[config.mk]
export PLATFORM = asap7
export DESIGN_NAME = rs_decoder_18_16
export DESIGN_NICKNAME = d
export VERILOG_FILES = /design/src/rtl/rs_decoder_18_16.sv
export SDC_FILE = /design/constraint.sdc
export NUM_CORES = 1
export LEC_CHECK = 0
export BUFFER_PORTS_ARGS = -buffer_cell BUFx2_ASAP7_75t_R
export CAP_MARGIN = 20
export CORE_ASPECT_RATIO = 1.2
export CORE_UTILIZATION = 26
export CORNER = TC
export CTS_BUF_LIST = BUFx8_ASAP7_75t_R
export DETAILED_ROUTE_END_ITERATION = 10
export PLACE_DENSITY_LB_ADDON = 0.05
export SYNTH_ARGS = -nofsm -noshare
export SYNTH_HDL_FRONTEND = slang
export SYNTH_SLANG_ARGS = --single-unit
[constraint.sdc]
# times in ps, capacitances in fF
create_clock -name clk -period 5920 [get_ports clk]
set_clock_uncertainty 15 [all_clocks]
set_input_delay 0 -clock clk [delete_from_list [all_inputs] [get_ports clk]]
set_output_delay 0 -clock clk [all_outputs]
set_load 5 [all_outputs]
[src/rtl/rs_decoder_18_16.sv]
// rtl/rs_decoder_18_16.sv - streaming RS(18,16) single-symbol-error decoder over GF(2^SYMBOL_WIDTH)
//
// Accepts one 18-symbol systematic codeword (highest degree first), forms the
// syndromes S0 = c(1) and S1 = c(alpha) on the fly, locates a single symbol
// error in one solve cycle and streams the 16 corrected message symbols out.
//
// Ports:
//   clk               in   sole clock, rising edge
//   rst_n             in   asynchronous active-low reset
//   in_valid          in   in_sym valid
//   in_ready          out  decoder accepts in_sym (COLLECT only)
//   in_sym            in   received symbol, arrival index i holds degree 17-i
//   out_valid         out  out_sym valid (EMIT only)
//   out_ready         in   downstream accepts out_sym
//   out_sym           out  corrected message symbol
//   out_last          out  16th message symbol of the codeword
//   err_corrected     out  single error located and repaired
//   err_uncorrectable out  error detected but not locatable

`ifndef SYMBOL_WIDTH
`define SYMBOL_WIDTH 8
`endif

module rs_decoder_18_16 #(
    parameter int                        SYMBOL_WIDTH = `SYMBOL_WIDTH,
    // Low bits of the field polynomial; x^8+x^4+x^3+x^2+1 for the 8-bit field.
    parameter logic [SYMBOL_WIDTH-1:0]   GF_POLY      = SYMBOL_WIDTH'('h1D)
) (
    input  logic                    clk,
    input  logic                    rst_n,
    input  logic                    in_valid,
    output logic                    in_ready,
    input  logic [SYMBOL_WIDTH-1:0] in_sym,
    output logic                    out_valid,
    input  logic                    out_ready,
    output logic [SYMBOL_WIDTH-1:0] out_sym,
    output logic                    out_last,
    output logic                    err_corrected,
    output logic                    err_uncorrectable
);

    localparam int W = SYMBOL_WIDTH;
    localparam int N = 18;
    localparam int K = 16;

    localparam logic [W-1:0] ALPHA = W'(2);

    localparam logic [1:0] ST_COLLECT = 2'd0;
    localparam logic [1:0] ST_SOLVE   = 2'd1;
    localparam logic [1:0] ST_EMIT    = 2'd2;

    // ------------------------------------------------------------------
    // GF arithmetic
    // ------------------------------------------------------------------
    function automatic logic [W-1:0] gf_mul(input logic [W-1:0] a, input logic [W-1:0] b);
        logic [W-1:0] p;
        logic [W-1:0] aa;
        p  = '0;
        aa = a;
        for (int i = 0; i < W; i++) begin
            if (b[i]) p = p ^ aa;
            aa = aa[W-1] ? ({aa[W-2:0], 1'b0} ^ GF_POLY) : {aa[W-2:0], 1'b0};
        end
        return p;
    endfunction

    // a^(2^W - 2) = a^-1 for a != 0; yields 0 for a == 0.
    function automatic logic [W-1:0] gf_inv(input logic [W-1:0] a);
        logic [W-1:0] r;
        logic [W-1:0] x;
        r = W'(1);
        x = a;
        for (int i = 1; i < W; i++) begin
            x = gf_mul(x, x);
            r = gf_mul(r, x);
        end
        return r;
    endfunction

    function automatic logic [W-1:0] gf_div(input logic [W-1:0] a, input logic [W-1:0] b);
        return gf_mul(a, gf_inv(b));
    endfunction

    // Index lookup: returns k+1 when q == alpha^k for k in 0..N-1, else 0.
    // Only degrees that exist in the codeword are searched, so a miss means
    // the error position lies outside the codeword.
    function automatic logic [4:0] gf_index(input logic [W-1:0] q);
        logic [W-1:0] p;
        logic [4:0]   idx;
        p   = W'(1);
        idx = '0;
        for (int k = 0; k < N; k++) begin
            if (idx == 5'd0 && q == p) idx = 5'(k + 1);
            p = gf_mul(p, ALPHA);
        end
        return idx;
    endfunction

    // ------------------------------------------------------------------
    // State
    // ------------------------------------------------------------------
    logic [1:0]   state_q,   state_d;
    logic [4:0]   cnt_q,     cnt_d;
    logic [3:0]   rd_q,      rd_d;
    logic [W-1:0] s0_q,      s0_d;
    logic [W-1:0] s1_q,      s1_d;
    logic [4:0]   err_pos_q, err_pos_d;
    logic [W-1:0] err_mag_q, err_mag_d;
    logic         corr_q,    corr_d;
    logic         uncorr_q,  uncorr_d;
    logic [W-1:0] sym_buf_q [N];

    logic         in_fire;
    logic         out_fire;
    logic [W-1:0] q_w;
    logic [4:0]   idx_w;

    assign in_ready  = (state_q == ST_COLLECT);
    assign out_valid = (state_q == ST_EMIT);
    assign in_fire   = in_valid && in_ready;
    assign out_fire  = out_valid && out_ready;

    assign q_w   = gf_div(s1_q, s0_q);
    assign idx_w = gf_index(q_w);

    always_comb begin
        state_d   = state_q;
        cnt_d     = cnt_q;
        rd_d      = rd_q;
        s0_d      = s0_q;
        s1_d      = s1_q;
        err_pos_d = err_pos_q;
        err_mag_d = err_mag_q;
        corr_d    = corr_q;
        uncorr_d  = uncorr_q;

        case (state_q)
            ST_COLLECT: begin
                if (in_fire) begin
                    s0_d  = s0_q ^ in_sym;
                    s1_d  = gf_mul(s1_q, ALPHA) ^ in_sym;
                    cnt_d = cnt_q + 5'd1;
                    if (cnt_q == 5'(N - 1)) state_d = ST_SOLVE;
                end
            end
            ST_SOLVE: begin
                state_d = ST_EMIT;
                if (s0_q == '0 && s1_q == '0) begin
                    corr_d   = 1'b0;
                    uncorr_d = 1'b0;
                end else if (s0_q != '0 && s1_q != '0 && idx_w != 5'd0) begin
                    // j = idx-1 is the error degree; arrival index = 17 - j = 18 - idx.
                    err_pos_d = 5'(N) - idx_w;
                    err_mag_d = s0_q;
                    corr_d    = 1'b1;
                end else begin
                    uncorr_d = 1'b1;
                end
            end
            ST_EMIT: begin
                if (out_fire) begin
                    if (rd_q == 4'(K - 1)) begin
                        state_d  = ST_COLLECT;
                        cnt_d    = '0;
                        rd_d     = '0;
                        s0_d     = '0;
                        s1_d     = '0;
                        corr_d   = 1'b0;
                        uncorr_d = 1'b0;
                    end else begin
                        rd_d = rd_q + 4'd1;
                    end
                end
            end
            default: state_d = ST_COLLECT;
        endcase
    end

    always_ff @(posedge clk or negedge rst_n) begin
        if (!rst_n) begin
            state_q   <= ST_COLLECT;
            cnt_q     <= '0;
            rd_q      <= '0;
            s0_q      <= '0;
            s1_q      <= '0;
            err_pos_q <= '0;
            err_mag_q <= '0;
            corr_q    <= 1'b0;
            uncorr_q  <= 1'b0;
            for (int i = 0; i < N; i++) sym_buf_q[i] <= '0;
        end else begin
            state_q   <= state_d;
            cnt_q     <= cnt_d;
            rd_q      <= rd_d;
            s0_q      <= s0_d;
            s1_q      <= s1_d;
            err_pos_q <= err_pos_d;
            err_mag_q <= err_mag_d;
            corr_q    <= corr_d;
            uncorr_q  <= uncorr_d;
            if (in_fire) sym_buf_q[cnt_q] <= in_sym;
        end
    end

    // Parity-position errors (err_pos 16/17) never match rd, so the message
    // passes through unchanged while err_corrected still reports the repair.
    always_comb begin
        out_sym           = '0;
        out_last          = 1'b0;
        err_corrected     = 1'b0;
        err_uncorrectable = 1'b0;
        if (out_valid) begin
            out_sym = sym_buf_q[{1'b0, rd_q}];
            if (corr_q && ({1'b0, rd_q} == err_pos_q)) out_sym = out_sym ^ err_mag_q;
            out_last          = (rd_q == 4'(K - 1));
            err_corrected     = corr_q;
            err_uncorrectable = uncorr_q;
        end
    end

endmodule

==> Word level (Yosys, flattened, before mapping) <==
Index checks and enable logic that the tools add are counted.
{ "op_classes": {"add_sub_neg": 3, "n_reduce_logical": 55, "n_eq_ne": 29, "bitwise": 209, "magnitude_cmp": 3, "n_mux": 271} }
{ "op_table": {"columns": ["operator", "count"], "rows": [
  ["8-bit two-way mux", 122],
  ["8-bit bitwise XOR", 101],
  ["5-bit two-way mux", 119],
  ["4-bit inverter", 98],
  ["144-bit bitwise mux", 1],
  ["5-bit zero test", 17],
  ["8-bit binary-select mux with 5-bit select", 1],
  ["8-bit demux with 5-bit select", 1],
  ["8-bit equality test (second input constant)", 5],
  ["8-bit one-hot mux with 2 select lines", 2],
  ["8-bit by 5-bit equality test with 1-bit output (second input constant)", 3],
  ["8-bit by 6-bit equality test with 1-bit output (second input constant)", 3],
  ["8-bit by 7-bit equality test with 1-bit output (second input constant)", 3],
  ["1-bit logical AND", 24],
  ["8-bit zero test", 2],
  ["4-bit AND reduction", 4],
  ["8-bit nonzero test", 2],
  ["6-bit greater-or-equal comparator (second input constant)", 2],
  ["1-bit two-way mux", 11],
  ["2-bit two-way mux", 5],
  ["5-bit one-hot mux with 2 select lines", 1],
  ["8-bit by 1-bit equality test with 1-bit output (second input constant)", 1],
  ["8-bit by 2-bit equality test with 1-bit output (second input constant)", 1],
  ["8-bit by 3-bit equality test with 1-bit output (second input constant)", 1],
  ["other kinds (27)", 40]
]} }
{ "word_totals": {"register_bits": 186} }

==> Logic depth before layout (Yosys ltp) <==
Gate-level depths: netlist (run 1).
{ "logic_depth": {"depth_word": 200, "mapped_depth": 62, "depth_no_buf": 52} }

==> Least setup slack after synthesis (run 1) <==
Ideal clock, no wire load.
{ "synth_timing": {"kind": "register -> register", "from": "register s0_q[7]", "to": "register err_mag_q[6]", "n_path_buf": 4, "setup_ps": 18.9, "setup_slack_ps": 3911.7, "period_less_slack_ps": 2008.3, "path_stages_with_launch": 57, "required_time_ps": 5886.1, "t_arrival_ps": 1974.4, "path_cell_list": "DFFASRHQNx1 BUFx6f XOR2x1 AND2x2 XNOR2x1 XNOR2x2 AND5x1 OR4x1 BUFx3 OA21x2 XNOR2x2 XNOR2x2 BUFx3 OA211x2 AO211x2 NAND2x1 XNOR2x2 XNOR2x2 [21 not listed] XOR2x2 XNOR2x1 XNOR2x2 OA211x2 OAI21x1 AO211x2 AND3x1 XNOR2x1 XNOR2x2 XOR2x2 OR4x1 OA21x2 OR3x1 AND5x1 AO31x2 BUFx6f NAND2x1 OA21x2"} }
{ "synth_between": {"elab_chain_len": 191, "elab_cells_between_ends": 477, "classes_between": "18 x eq/ne; 229 x mux; 189 x bitwise; 41 x reduce/logical"} }
{ "synth_rtl": {"columns": ["element", "line", "rtl"], "rows": [
  ["from (decl)", "105", "logic [W-1:0] s0_q, s0_d;"],
  ["from (signal assigned)", "184", "s0_q <= '0;"],
  ["from (signal assigned)", "195", "s0_q <= s0_d;"],
  ["5-bit two-way mux or 8-bit two-way mux (tied branches)", "62, 61", null],
  ["8-bit bitwise XOR", "61", "if (b[i]) p = p ^ aa;"],
  ["8-bit two-way mux", "61", null],
  ["8-bit bitwise XOR", "61", null],
  ["8-bit two-way mux", "61", null],
  ["8-bit bitwise XOR", "61", null],
  ["8-bit two-way mux", "61", null],
  ["8-bit bitwise XOR", "61", null],
  ["[175 not listed]", null, null],
  ["1-bit logical AND", "93", "if (idx == 5'd0 && q == p) idx = 5'(k + 1);"],
  ["5-bit two-way mux", "93", null],
  ["5-bit zero test", "93", null],
  ["1-bit logical AND", "93", null],
  ["5-bit two-way mux", "93", null],
  ["5-bit nonzero test", "151", "end else if (s0_q != '0 && s1_q != '0 && idx_w != 5'd0) begin"],
  ["1-bit logical AND", "151", null],
  ["3-bit AND reduction (no line) (*)", null, null],
  ["to (signal assigned)", "198", "err_mag_q <= err_mag_d;"],
  ["to (decl)", "108", "logic [W-1:0] err_mag_q, err_mag_d;"]
]} }
Every way passes the cells marked *; elsewhere a longest branch is shown, timed or not.
A chain may end at the register's enable or synchronous reset.

==> Worst setup path after layout (run 1) <==
{ "layout_timing": {"from": "register s0_q[1]", "to": "register err_mag_q[3]"} }
{ "layout_between": {"elab_chain_len": 191, "elab_cells_between_ends": 471, "classes_between": "18 x eq/ne; 226 x mux; 186 x bitwise; 41 x reduce/logical"} }
{ "layout_rtl": {"columns": ["element", "line", "rtl"], "rows": [
  ["4-bit inverter (no line)", null, null],
  ["5-bit two-way mux", "62", "aa = aa[W-1] ? ({aa[W-2:0], 1'b0} ^ GF_POLY) : {aa[W-2:0], 1'b0};"],
  ["8-bit bitwise XOR", "61", null],
  ["8-bit two-way mux", "61", null],
  ["8-bit bitwise XOR", "61", null],
  ["8-bit two-way mux", "61", null],
  ["8-bit bitwise XOR", "61", null],
  ["8-bit two-way mux", "61", null],
  ["[175 not listed]", null, null],
  ["1-bit logical AND", "93", null],
  ["5-bit two-way mux", "93", null],
  ["5-bit zero test", "93", null],
  ["1-bit logical AND", "93", null],
  ["5-bit two-way mux", "93", null],
  ["5-bit nonzero test", "151", null],
  ["1-bit logical AND", "151", null],
  ["3-bit AND reduction (no line) (*)", null, null]
]} }
Marks and branches as above.

==> summary.txt, run 1 <==
Floorplan
  – Core area: 1371 µm²
  – Initial core utilization: 0.2619
  – Rows: 150
  – Die Wd: 35.92 µm
  – Die area: 1534 µm²
  – Chip height: 42.71 µm
  – I/O pin cnt: 25

Logic synthesis
  – Syn Area/Cell: 0.1285 µm²
  – Seq/Total Area, Yosys: 0.1795
  – #FFs+latches synth: 170
  – Distinct cells, synth: 47
  – Post-Syn Area: 359.1 µm²
  – Syn Inst Count: 2795
  – Post-synthesis async set-or-reset flop share: 1.000
  – YS warnings: 1
  – Dominant synthesized flop cell: DFFASRHQNx1

Setup path
  – FF-to-FF path depth: 53
  – Crit path max fanout: 30
  – CP dominant cell by count: XNOR2x2
  – Crit Path Category: flip-flop to flip-flop
  – CP Capture Type: flip-flop
  – Crit path launch type: flip-flop
  – Reg-to-Reg Start: s0_q[1]$_DFFE_PN0P_
  – Worst EP required: 5953 ps
  – R2R Setup Slk: 3525 ps
  – Largest stage delay on the critical path: 112 ps
  – Reg-to-reg endpoint: err_mag_q[3]$_DFFE_PN0P_
  – CP max stage cell: INVx1
  – Critical Path AT: 2428 ps

Drt
  – DRT iter0 DRCs: 472
  – M4 WL: 314 µm
  – DR WL/cell: 3.170 µm
  – DRC: 0
  – M2 Routed Length: 4340 µm
  – Router iterations before antenna repair: 4
  – DRT antenna net count: 0
  – Routed WL: 10400 µm
  – Vias after detailed routing: 25917
  – Vias per cell: 7.897
  – Routed wl M3: 5686 µm

Place
  – # placed instances: 3209
  – Gpl congestion: 0.5472
  – # port buffers: 24
  – HPWL Detailed: 7430 µm

Clock network
  – # clock sinks: 170
  – Post-CTS Setup Bufs: 0
  – CTS H-tree lvls: 4
  – CTS root buffer: BUFx8
  – CTS Buffer Depth: 2
  – CTS Buf Count: 17
  – Worst skew pair latency: 68 ps
  – Clock transition at path regs: 19 ps
  – CTS tree: done

GRT
  – Vias in the first global route: 23248
  – Largest net degree at the start of global routing: 85
  – GRT overflow: 0
  – First-pass GRT wire length: 15040 µm
  – GRT Total Usage: 0.07960

Finish
  – Layout cell share with drive strength beyond 1: 0.4222
  – Nets: 2906
  – Non-Filler Instances: 3282
  – Antenna cell count: 0
  – FILL cells: 6303
  – Layout Area Growth over Synthesis: 4.365%

Worst hold path
  – Hold path cells: 5
  – Hold Path Sink: sym_buf_q[55]$_DFFE_PN0P_
  – Min-delay src: in_sym[7]
  – Hold Crit Class: input port to flip-flop

STA
  – Final setup TNS: 0 ps
  – Final slew viol count: 0
  – RSZ-0062 raised after global routing: false
  – Hold_ws: 4.587 ps
  – Hold Vio Cnt, Final: 0
  – Relative slew slack: 0.2267
  – Final critical-path required period: 2395 ps
  – Setup Viol. Count Final: 0
  – Fmax achieved: 417.5 MHz
  – Period utilization: 0.4046
  – Slew @ Worst Pin: 247.5 ps

Status
  – Outcome: finished clean

Run
  – Max-Cap Viols: 0
[cell families (layout without fill, tap and decap cells)]
| kind of cell | count (synthesis) | after routing | synth area share |
|---|---|---|---|
| and+or+nand+nor | 983 | 983 | 0.2566 |
| xor gates and xnor gates | 566 | 566 | 0.2555 |
| other | 1 | 170 | 0.0001218 |
| DFF | 170 | 170 | 0.1795 |
| AOI/OAI and AO/OA | 798 | 798 | 0.2577 |
| buffers and inverters | 277 | 219 | 0.05059 |
[critical path, delay by kind of cell, from the launching register on]
| kind | cells | cell delay, ps |
|---|---|---|
| compound gates | 13 | 492 |
| xor+xnor | 21 | 959 |
| buf+inv | 2 | 153 |
| flops | 1 | 57 |
| simple gates | 17 | 639 |
[metal layers]
metal	up-vias	GRT usage	share of wire
M7	-	0	0
M6	0	0	0
M5	0	0.007335	0.0059
M4	36	0.004717	0.030
M3	764	0.1850	0.55
M2	15414	0.1826	0.42
M1	9703	-	-
[Yosys cell counts (19+ instances only)]
cell type    number  share of area
OAI21x1          58          0.019
AO211x2          52          0.034
OR3x1           121          0.029
BUFx2           147          0.030
OA21x2          170          0.048
INVx1            99          0.012
OR4x1            44          0.013
AOI22x1          19         0.0077
NAND2x1         187          0.046
XOR2x2           88          0.039
AND2x2          199          0.048
AOI21x1          36          0.012
XNOR2x1          60          0.029
OA211x2         128          0.042
NOR2x1          137          0.033
AND3x1          141          0.034
AND4x1           34         0.0097
NOR3x1           20         0.0089
AO21x1          253          0.062
NAND3x1          28          0.013
AOI211x1         22          0.011
DFFASRHQNx1     170           0.18
XNOR2x2         413           0.18
OR2x2            32         0.0078
[layout make-up]
type / instances / area [µm²] / area share
multi-input combinational: 2347 / 276.4 / 0.7376
tap: 376 / 10.96 / 0.02926
sequential: 170 / 64.44 / 0.1720
inverter: 102 / 4.520 / 0.01206
clock buffer: 19 / 3.324 / 0.008871
clock inverter: 12 / 0.9185 / 0.002451
timing repair buffer: 86 / 6.721 / 0.01794
tie: 170 / 7.436 / 0.01984
[cells in the final DEF, fill, tap and decap left out, types with 7 or more instances in the layout]
cell type,instances
AO22x1,12
AO211x2,52
XNOR2x1,60
AO21x1,253
AOI21x1,36
OA211x2,128
INVx1,99
INVx2,7
OR4x1,44
BUFx8,19
TIEHIx1,170
OR5x1,14
OR2x2,32
BUFx3,18
AND3x1,141
AND5x1,12
AOI211x1,22
AO32x1,13
DFFASRHQNx1,170
OAI22x1,13
AO221x1,11
AND4x1,34
NOR3x1,20
OR3x1,121
NOR2x1,137
BUFx2,65
AOI22x1,19
OA21x2,170
XNOR2x2,413
OAI21x1,58
XOR2x2,88
AND2x2,199
NAND3x1,28
NAND2x1,187
[how the worst max path moves through the flow]
stage                   startpoint                        to  slack (ps)
3_3_place_gp   s0_q[1]$_DFFE_PN0P_  err_pos_q[4]$_DFFE_PN0P_        3537
2_1_floorplan  s0_q[7]$_DFFE_PN0P_  err_mag_q[6]$_DFFE_PN0P_        3912
6_report       s0_q[1]$_DFFE_PN0P_  err_mag_q[3]$_DFFE_PN0P_        3525
3_5_place_dp   s0_q[1]$_DFFE_PN0P_  err_mag_q[1]$_DFFE_PN0P_        3530
5_1_grt        s0_q[1]$_DFFE_PN0P_  err_mag_q[3]$_DFFE_PN0P_        3434
4_1_cts        s0_q[1]$_DFFE_PN0P_  err_mag_q[3]$_DFFE_PN0P_        3524
[timing repair]
action | in CTS | in global routing
setup endpoints to repair | 0 | 0
hold buffers | 42 | 0
resized for setup | 0 | 0
hold endpoints to repair | 218 | 0
[registers in the layout, summed over array words and instances, names as in the netlist]
| signal | cells |
|---|---|
| s0_q | 8 |
| sym_buf_q | 128 |
| rd_q | 4 |
| err_mag_q | 8 |
| corr_q | 1 |
| uncorr_q | 1 |
| s1_q | 8 |
| cnt_q | 5 |
| state_q | 2 |
| err_pos_q | 5 |
[stage by stage]
stage	cell area (µm²)	setup slack, ps	utilization
5_1_grt	374.7	3434	0.2733
3_5_place_dp	367.4	3530	0.2680
3_3_place_gp	367.4	3537	0.2680
6_report	374.7	3525	0.2733
4_1_cts	374.7	3524	0.2733
2_1_floorplan	366.5	3912	-
Power of run 1 is not shown: default switching activity piles up to over one toggle a cycle in this logic, so the estimate is an artifact.
==> run 2: changes to the inputs <==
- clock period: 5920 -> 2210 ps (I/O delays scaled with it)
==> summary.txt, run 2 (synthesis results as in run 1) <==
Finish
  – Flip-flop count of the largest register after layout: 128 (unchanged)
  – Layout Area Growth over Synthesis: 6.720%
  – Most frequent cells in the layout: XNOR2x2 (413), AO21x1 (248), AND2x2 (199), NAND2x1 (185)
  – Most common cell after layout, fill and taps aside: XNOR2x2
  – Antenna cell count: 0 (unchanged)
  – Most flops, register: sym_buf_q
  – Register area: 64.44 µm² (unchanged)
  – FILL cells: 6469 (+2.6%)
  – Nets: 2977 (+2.4%)
  – Multi-input gate area: 277.8 µm² (+0.49%)
  – Non-Filler Instances: 3354 (+2.2%)
  – Layout cell share with drive strength beyond 1: 0.4422 (+0.02001)

Place
  – # placed instances: 3249 (+1.2%)
  – Gpl congestion: 0.5598 (+2.3%)
  – HPWL Detailed: 7826 µm (+5.3%)
  – # port buffers: 24 (unchanged)

Setup path
  – Crit path launch: s0_q[6]$_DFFE_PN0P_
  – Crit path launch type: flip-flop
  – CP max stage cell: DFFASRHQNx1
  – CP Capture Type: flip-flop
  – Crit Path Category: flip-flop to flip-flop
  – R2R Setup Slk: 60 ps (-3465 ps)
  – FF-to-FF path depth: 54 (+1.9%)
  – Reg-to-reg endpoint: err_mag_q[6]$_DFFE_PN0P_
  – Worst EP required: 2244 ps (-3709 ps)
  – Critical Path AT: 2183 ps (-245 ps)
  – Largest stage delay on the critical path: 70 ps (-42 ps)
  – Crit path max fanout: 25 (-17%)
  – Reg-to-Reg Start: s0_q[6]$_DFFE_PN0P_
  – CP dominant cell by count: XNOR2x2

GRT
  – Largest net degree at the start of global routing: 72 (-15%)
  – GRT overflow: 0 (unchanged)
  – Vias in the first global route: 23556 (+1.3%)
  – GRT Total Usage: 0.08113 (+0.001526)
  – First-pass GRT wire length: 15260 µm (+1.5%)

Drt
  – M4 WL: 304 µm (-3.2%)
  – Vias per cell: 7.832 (-0.82%)
  – DRC: 0 (unchanged)
  – M2 Routed Length: 4259 µm (-1.9%)
  – DRT antenna net count: 0 (unchanged)
  – DR WL/cell: 3.168 µm (about the same)
  – DRT iter0 DRCs: 497 (+5.3%)
  – Router iterations before antenna repair: 4 (unchanged)
  – Routed WL: 10630 µm (+2.1%)
  – Routed wl M3: 5980 µm (+5.2%)
  – Vias after detailed routing: 26268 (+1.4%)

Worst hold path
  – Hold Crit Class: input port to asynchronous set/reset pin

Clock network
  – Clock transition at path regs: 19 ps (about the same)
  – CTS tree: done
  – CTS Buffer Depth: 2 (unchanged)
  – # clock sinks: 170 (unchanged)
  – CTS Buf Count: 17 (unchanged)
  – Worst skew pair latency: 71 ps (+3 ps)
  – CTS root buffer: BUFx8
  – CTS H-tree lvls: 4 (unchanged)

STA
  – Setup Viol. Count Final: 0 (unchanged)
  – Hold Vio Cnt, Final: 0 (unchanged)
  – Final setup TNS: 0 ps (unchanged)
  – Slew @ Worst Pin: 256.9 ps (+9.390 ps)
  – Relative slew slack: 0.1973 (-0.02934)
  – Final critical-path required period: 2150 ps (-245.3 ps)
  – Fmax achieved: 465.2 MHz (+11%)
  – Period utilization: 0.9728 (+0.5682)
  – Final slew viol count: 0 (unchanged)

Floorplan
  – Rows: 150 (unchanged)
  – Initial core utilization: 0.2619 (unchanged)
  – Chip height: 42.71 µm (unchanged)
  – Core area: 1371 µm² (unchanged)
  – Die area: 1534 µm² (unchanged)
  – I/O pin cnt: 25 (unchanged)
  – Die Wd: 35.92 µm (unchanged)

Status
  – Outcome: finished clean

Run
  – Max-Cap Viols: 0 (unchanged)
run 2: cell types whose count changed in the layout (fill, tap and decap cells not counted), moves of 3 or more:
cell     change
OR4x2        +3
AO21x2       +5
BUFx6f      +13
AND4x2       +3
NAND2x2      +3
OR4x1        -3
BUFx3       +51
AO21x1       -5
AND4x1       -3
run 2: worst max-delay path, delay by kind of cell, from the launching register on:
family / cells / cell delay (ps)
simple gates: 19 / 693
buf+inv: 2 / 60
xor+xnor: 23 / 898
compound gates: 10 / 354
flops: 1 / 70
run 2: how the worst max path moves through the flow:
stage,to,slack (ps),depth (start not counted)
finish,err_mag_q[6]$_DFFE_PN0P_,60,54
CTS,err_mag_q[4]$_DFFE_PN0P_,8,53
floorplan,err_mag_q[6]$_DFFE_PN0P_,202,56
global placement,err_mag_q[6]$_DFFE_PN0P_,6,54
detailed placement,err_mag_q[3]$_DFFE_PN0P_,1,54
global route,err_mag_q[6]$_DFFE_PN0P_,-0.4,54
run 2: per-stage QoR:
step / util / hold WS (ps) / instance area (µm²) / worst slack (ps)
6_report: 0.2794 / 0.1848 / 383.2 / 60.21
5_1_grt: 0.2794 / 1.662 / 383.2 / -0.4214
4_1_cts: 0.2767 / 1.110 / 379.4 / 8.086
3_5_place_dp: 0.2708 / 3.316 / 371.3 / 1.025
3_3_place_gp: 0.2708 / 3.410 / 371.3 / 5.966
2_1_floorplan: - / -36.16 / 366.5 / 201.7
run 2: layout make-up:
cell class / count / area share
multi-input combinational: 2350 / 0.7249
clock inverter: 14 / 0.003653
timing repair buffer: 154 / 0.03527
sequential: 170 / 0.1682
tie: 170 / 0.01940
clock buffer: 18 / 0.008219
tap: 376 / 0.02861
inverter: 102 / 0.01180
run 2: per-layer routing:
| metal | vias up | GRT usage | part of all wire |
|---|---|---|---|
| M1 | 9850 | - | - |
| M2 | 15518 | 0.1780 | 0.40 |
| M3 | 840 | 0.1936 | 0.56 |
| M4 | 60 | 0.006175 | 0.029 |
| M5 | 0 | 0.008298 | 0.0076 |
| M6 | 0 | 0 | 0 |
| M7 | - | 0 | 0 |
run 2: repair_timing:
item	CTS	global route
gates cloned	1	2
endpoints found under the setup margin	8	15
pin swaps	1	14
hold buffers	45	0
setup buffers	0	25
endpoints found under the hold margin	217	0
Power of run 2 is left out for the same reason.
==> run 3: changes to the inputs <==
- ABC_AREA: unset -> 1
==> summary.txt, run 3 <==
Setup path
  – Worst EP required: 2240 ps (-4 ps)
  – Largest stage delay on the critical path: 68 ps (-2 ps)
  – CP max stage cell: DFFASRHQNx1
  – Crit path launch type: flip-flop
  – FF-to-FF path depth: 86 (+59%)
  – CP Capture Type: flip-flop
  – R2R Setup Slk: 21 ps (-39 ps)
  – Reg-to-Reg Start: s0_q[7]$_DFFE_PN0P_
  – CP dominant cell by count: OAI21x1
  – Crit Path Category: flip-flop to flip-flop
  – Crit path max fanout: 7 (-72%)
  – Critical Path AT: 2219 ps (+36 ps)
  – Reg-to-reg endpoint: err_mag_q[4]$_DFFE_PN0P_

STA
  – Setup Viol. Count Final: 0 (unchanged)
  – Relative slew slack: 0.3139 (+0.1165)
  – Fmax achieved: 456.8 MHz (-1.8%)
  – Final setup TNS: 0 ps (unchanged)
  – Final slew viol count: 0 (unchanged)
  – Hold_ws: -0.6724 ps (-0.8572 ps)
  – RSZ-0062 raised after global routing: true
  – Hold Vio Cnt, Final: 1 (+1)
  – Period utilization: 0.9906 (+0.01780)
  – Final critical-path required period: 2189 ps (+39.34 ps)
  – Slew @ Worst Pin: 219.6 ps (-37.29 ps)

Floorplan
  – Die area: 2089 µm² (+36%)
  – Rows: 177 (+18%)
  – I/O pin cnt: 25 (unchanged)
  – Core area: 1905 µm² (+39%)
  – Die Wd: 41.89 µm (+17%)
  – Initial core utilization: 0.2607 (-0.001121)
  – Chip height: 49.87 µm (+17%)

Drt
  – DRT antenna net count: 0 (unchanged)
  – Routed WL: 15720 µm (+48%)
  – Router iterations before antenna repair: 4 (unchanged)
  – Vias per cell: 6.853 (-13%)
  – Routed wl M3: 8325 µm (+39%)
  – DRT iter0 DRCs: 430 (-13%)
  – Vias after detailed routing: 41569 (+58%)
  – DRC: 0 (unchanged)
  – M2 Routed Length: 6941 µm (+63%)
  – M4 WL: 386 µm (+27%)
  – DR WL/cell: 2.591 µm (-18%)

Place
  – # port buffers: 24 (unchanged)
  – HPWL Detailed: 12990 µm (+66%)
  – # placed instances: 5796 (+78%)
  – Gpl congestion: 0.5813 (+3.8%)

Clock network
  – # clock sinks: 170 (unchanged)
  – CTS Buf Count: 17 (unchanged)
  – CTS root buffer: BUFx8
  – CTS H-tree lvls: 4 (unchanged)
  – Clock transition at path regs: 20 ps (about the same)
  – CTS tree: done
  – Worst skew pair latency: 67 ps (-4 ps)
  – CTS Buffer Depth: 2 (unchanged)

Logic synthesis
  – Cell with the most instances after synthesis: NAND2x1
  – Seq/Total Area, Yosys: 0.1298 (-0.04970)
  – Most frequent cells after synthesis: NAND2x1 (686), AOI21x1 (594), NOR2x1 (583)
  – Top cell type's share of synthesized area: 0.1395 (-0.04495)
  – #FFs+latches synth: 170 (unchanged)
  – Distinct cells, synth: 44 (-6.4%)
  – Synth area leaders: AOI21x1 (14%), OAI21x1 (13%), DFFASRHQNx1 (13%), NAND2x1 (12%), XOR2x2 (12%)
  – Dominant synthesized flop cell: DFFASRHQNx1
  – Post-Syn Area: 496.6 µm² (+38%)
  – Synth area leader: AOI21x1
  – Syn Inst Count: 4240 (+52%)
  – YS warnings: 1 (unchanged)
  – Post-synthesis async set-or-reset flop share: 1.000 (unchanged)
  – Syn Area/Cell: 0.1171 µm² (-8.8%)

GRT
  – GRT overflow: 0 (unchanged)
  – Vias in the first global route: 37476 (+59%)
  – Grt M3 use: 0.1982 (+0.004571)
  – M2 GRT Util: 0.2185 (+0.04054)
  – First-pass GRT wire length: 22970 µm (+51%)
  – M4 usage: 0.004572 (-0.001603)
  – Grt peak-use layer: M2
  – Largest net degree at the start of global routing: 64 (-11%)
  – GRT Total Usage: 0.08913 (+0.007997)

Status
  – Failing checks: negative hold slack
  – Outcome: complete, but fails checks

Finish
  – Most flops, register: sym_buf_q
  – Layout cell share with drive strength beyond 1: 0.4053 (-0.03694)
  – Nets: 5623 (+89%)
  – Flip-flop count of the largest register after layout: 128 (unchanged)
  – Most common cell after layout, fill and taps aside: BUFx3
  – Antenna cell count: 0 (unchanged)
  – Most frequent cells in the layout: BUFx3 (1106), NAND2x1 (626), AOI21x1 (594), OAI21x1 (555), NOR2x1 (545)
  – Non-Filler Instances: 6066 (+81%)
  – Layout Area Growth over Synthesis: 29.20%

Worst hold path
  – Hold Crit Class: input port to asynchronous set/reset pin

Run
  – Max-Cap Viols: 0 (unchanged)
[run 3: cell count changes after synthesis, sizes merged, moves of 99 or more]
cell	delta
INV	+230
OR3	-100
AOI21	+558
XOR2	+286
NOR2	+471
OA211	-106
AND2	-157
XNOR2	-347
NAND3	+99
AO21	-114
OAI21	+497
NAND2	+525
[run 3: worst max-delay path by stage]
stage,startpoint,endpoint,depth (start not counted)
2_1_floorplan,s0_q[6]$_DFFE_PN0P_,err_pos_q[3]$_DFFE_PN0P_,80
3_3_place_gp,s0_q[7]$_DFFE_PN0P_,err_mag_q[5]$_DFFE_PN0P_,87
3_5_place_dp,s0_q[7]$_DFFE_PN0P_,err_mag_q[5]$_DFFE_PN0P_,82
5_1_grt,s0_q[7]$_DFFE_PN0P_,err_mag_q[4]$_DFFE_PN0P_,86
4_1_cts,s0_q[7]$_DFFE_PN0P_,err_mag_q[1]$_DFFE_PN0P_,86
6_report,s0_q[7]$_DFFE_PN0P_,err_mag_q[4]$_DFFE_PN0P_,86
[run 3: metrics by stage]
step | setup WS, ps | util | area [µm²]
global placement | -35.41 | 0.3182 | 605.9
CTS | 0.03841 | 0.3244 | 617.8
floorplan | 0.1845 | - | 505.3
detailed placement | -36.52 | 0.3182 | 605.9
finish | 20.87 | 0.3369 | 641.6
global route | -57.28 | 0.3369 | 641.6
[run 3: final cells by class]
cell class / instances / area (µm²)
inverters: 332 / 15.60
clock inverters: 12 / 1.123
flip-flops and latches: 170 / 64.44
multi-input cells: 3596 / 412.8
well taps: 443 / 12.92
fillers: 9903 / 1263
repair buffers: 1324 / 123.9
tie cells: 170 / 7.436
clock buffers: 19 / 3.324
[run 3: layer usage]
layer,vias up,part of all wire
M3,942,0.53
M1,16617,-
M2,23964,0.44
M4,46,0.025
M7,-,0
M6,0,0
M5,0,0.0042
[run 3: kinds of logic (layout without fill, tap and decap cells)]
group / after synthesis / after routing / synth area share
buffers and inverters: 474 / 1687 / 0.05520
DFF: 170 / 170 / 0.1298
xor gates and xnor gates: 505 / 506 / 0.1633
and+or+nand+nor: 1617 / 1617 / 0.3160
AOI/OAI and AO/OA: 1473 / 1473 / 0.3357
other: 1 / 170 / 0.00008809
[run 3: worst max-delay path, delay by kind of cell (launching register included)]
family	cells	cell delay [ps]
compound gates	32	641
xor+xnor	12	510
buf+inv	18	422
flops	1	68
simple gates	24	470
[run 3: repair_timing]
item                                    4_1_cts  5_1_grt
hold endpoints to repair                    181        0
pin swaps                                    61      241
cloned                                        0        2
endpoints found under the setup margin       15       15
hold buffers                                 39        0
setup buffers                                30      168
Power of run 3 is left out for the same reason.
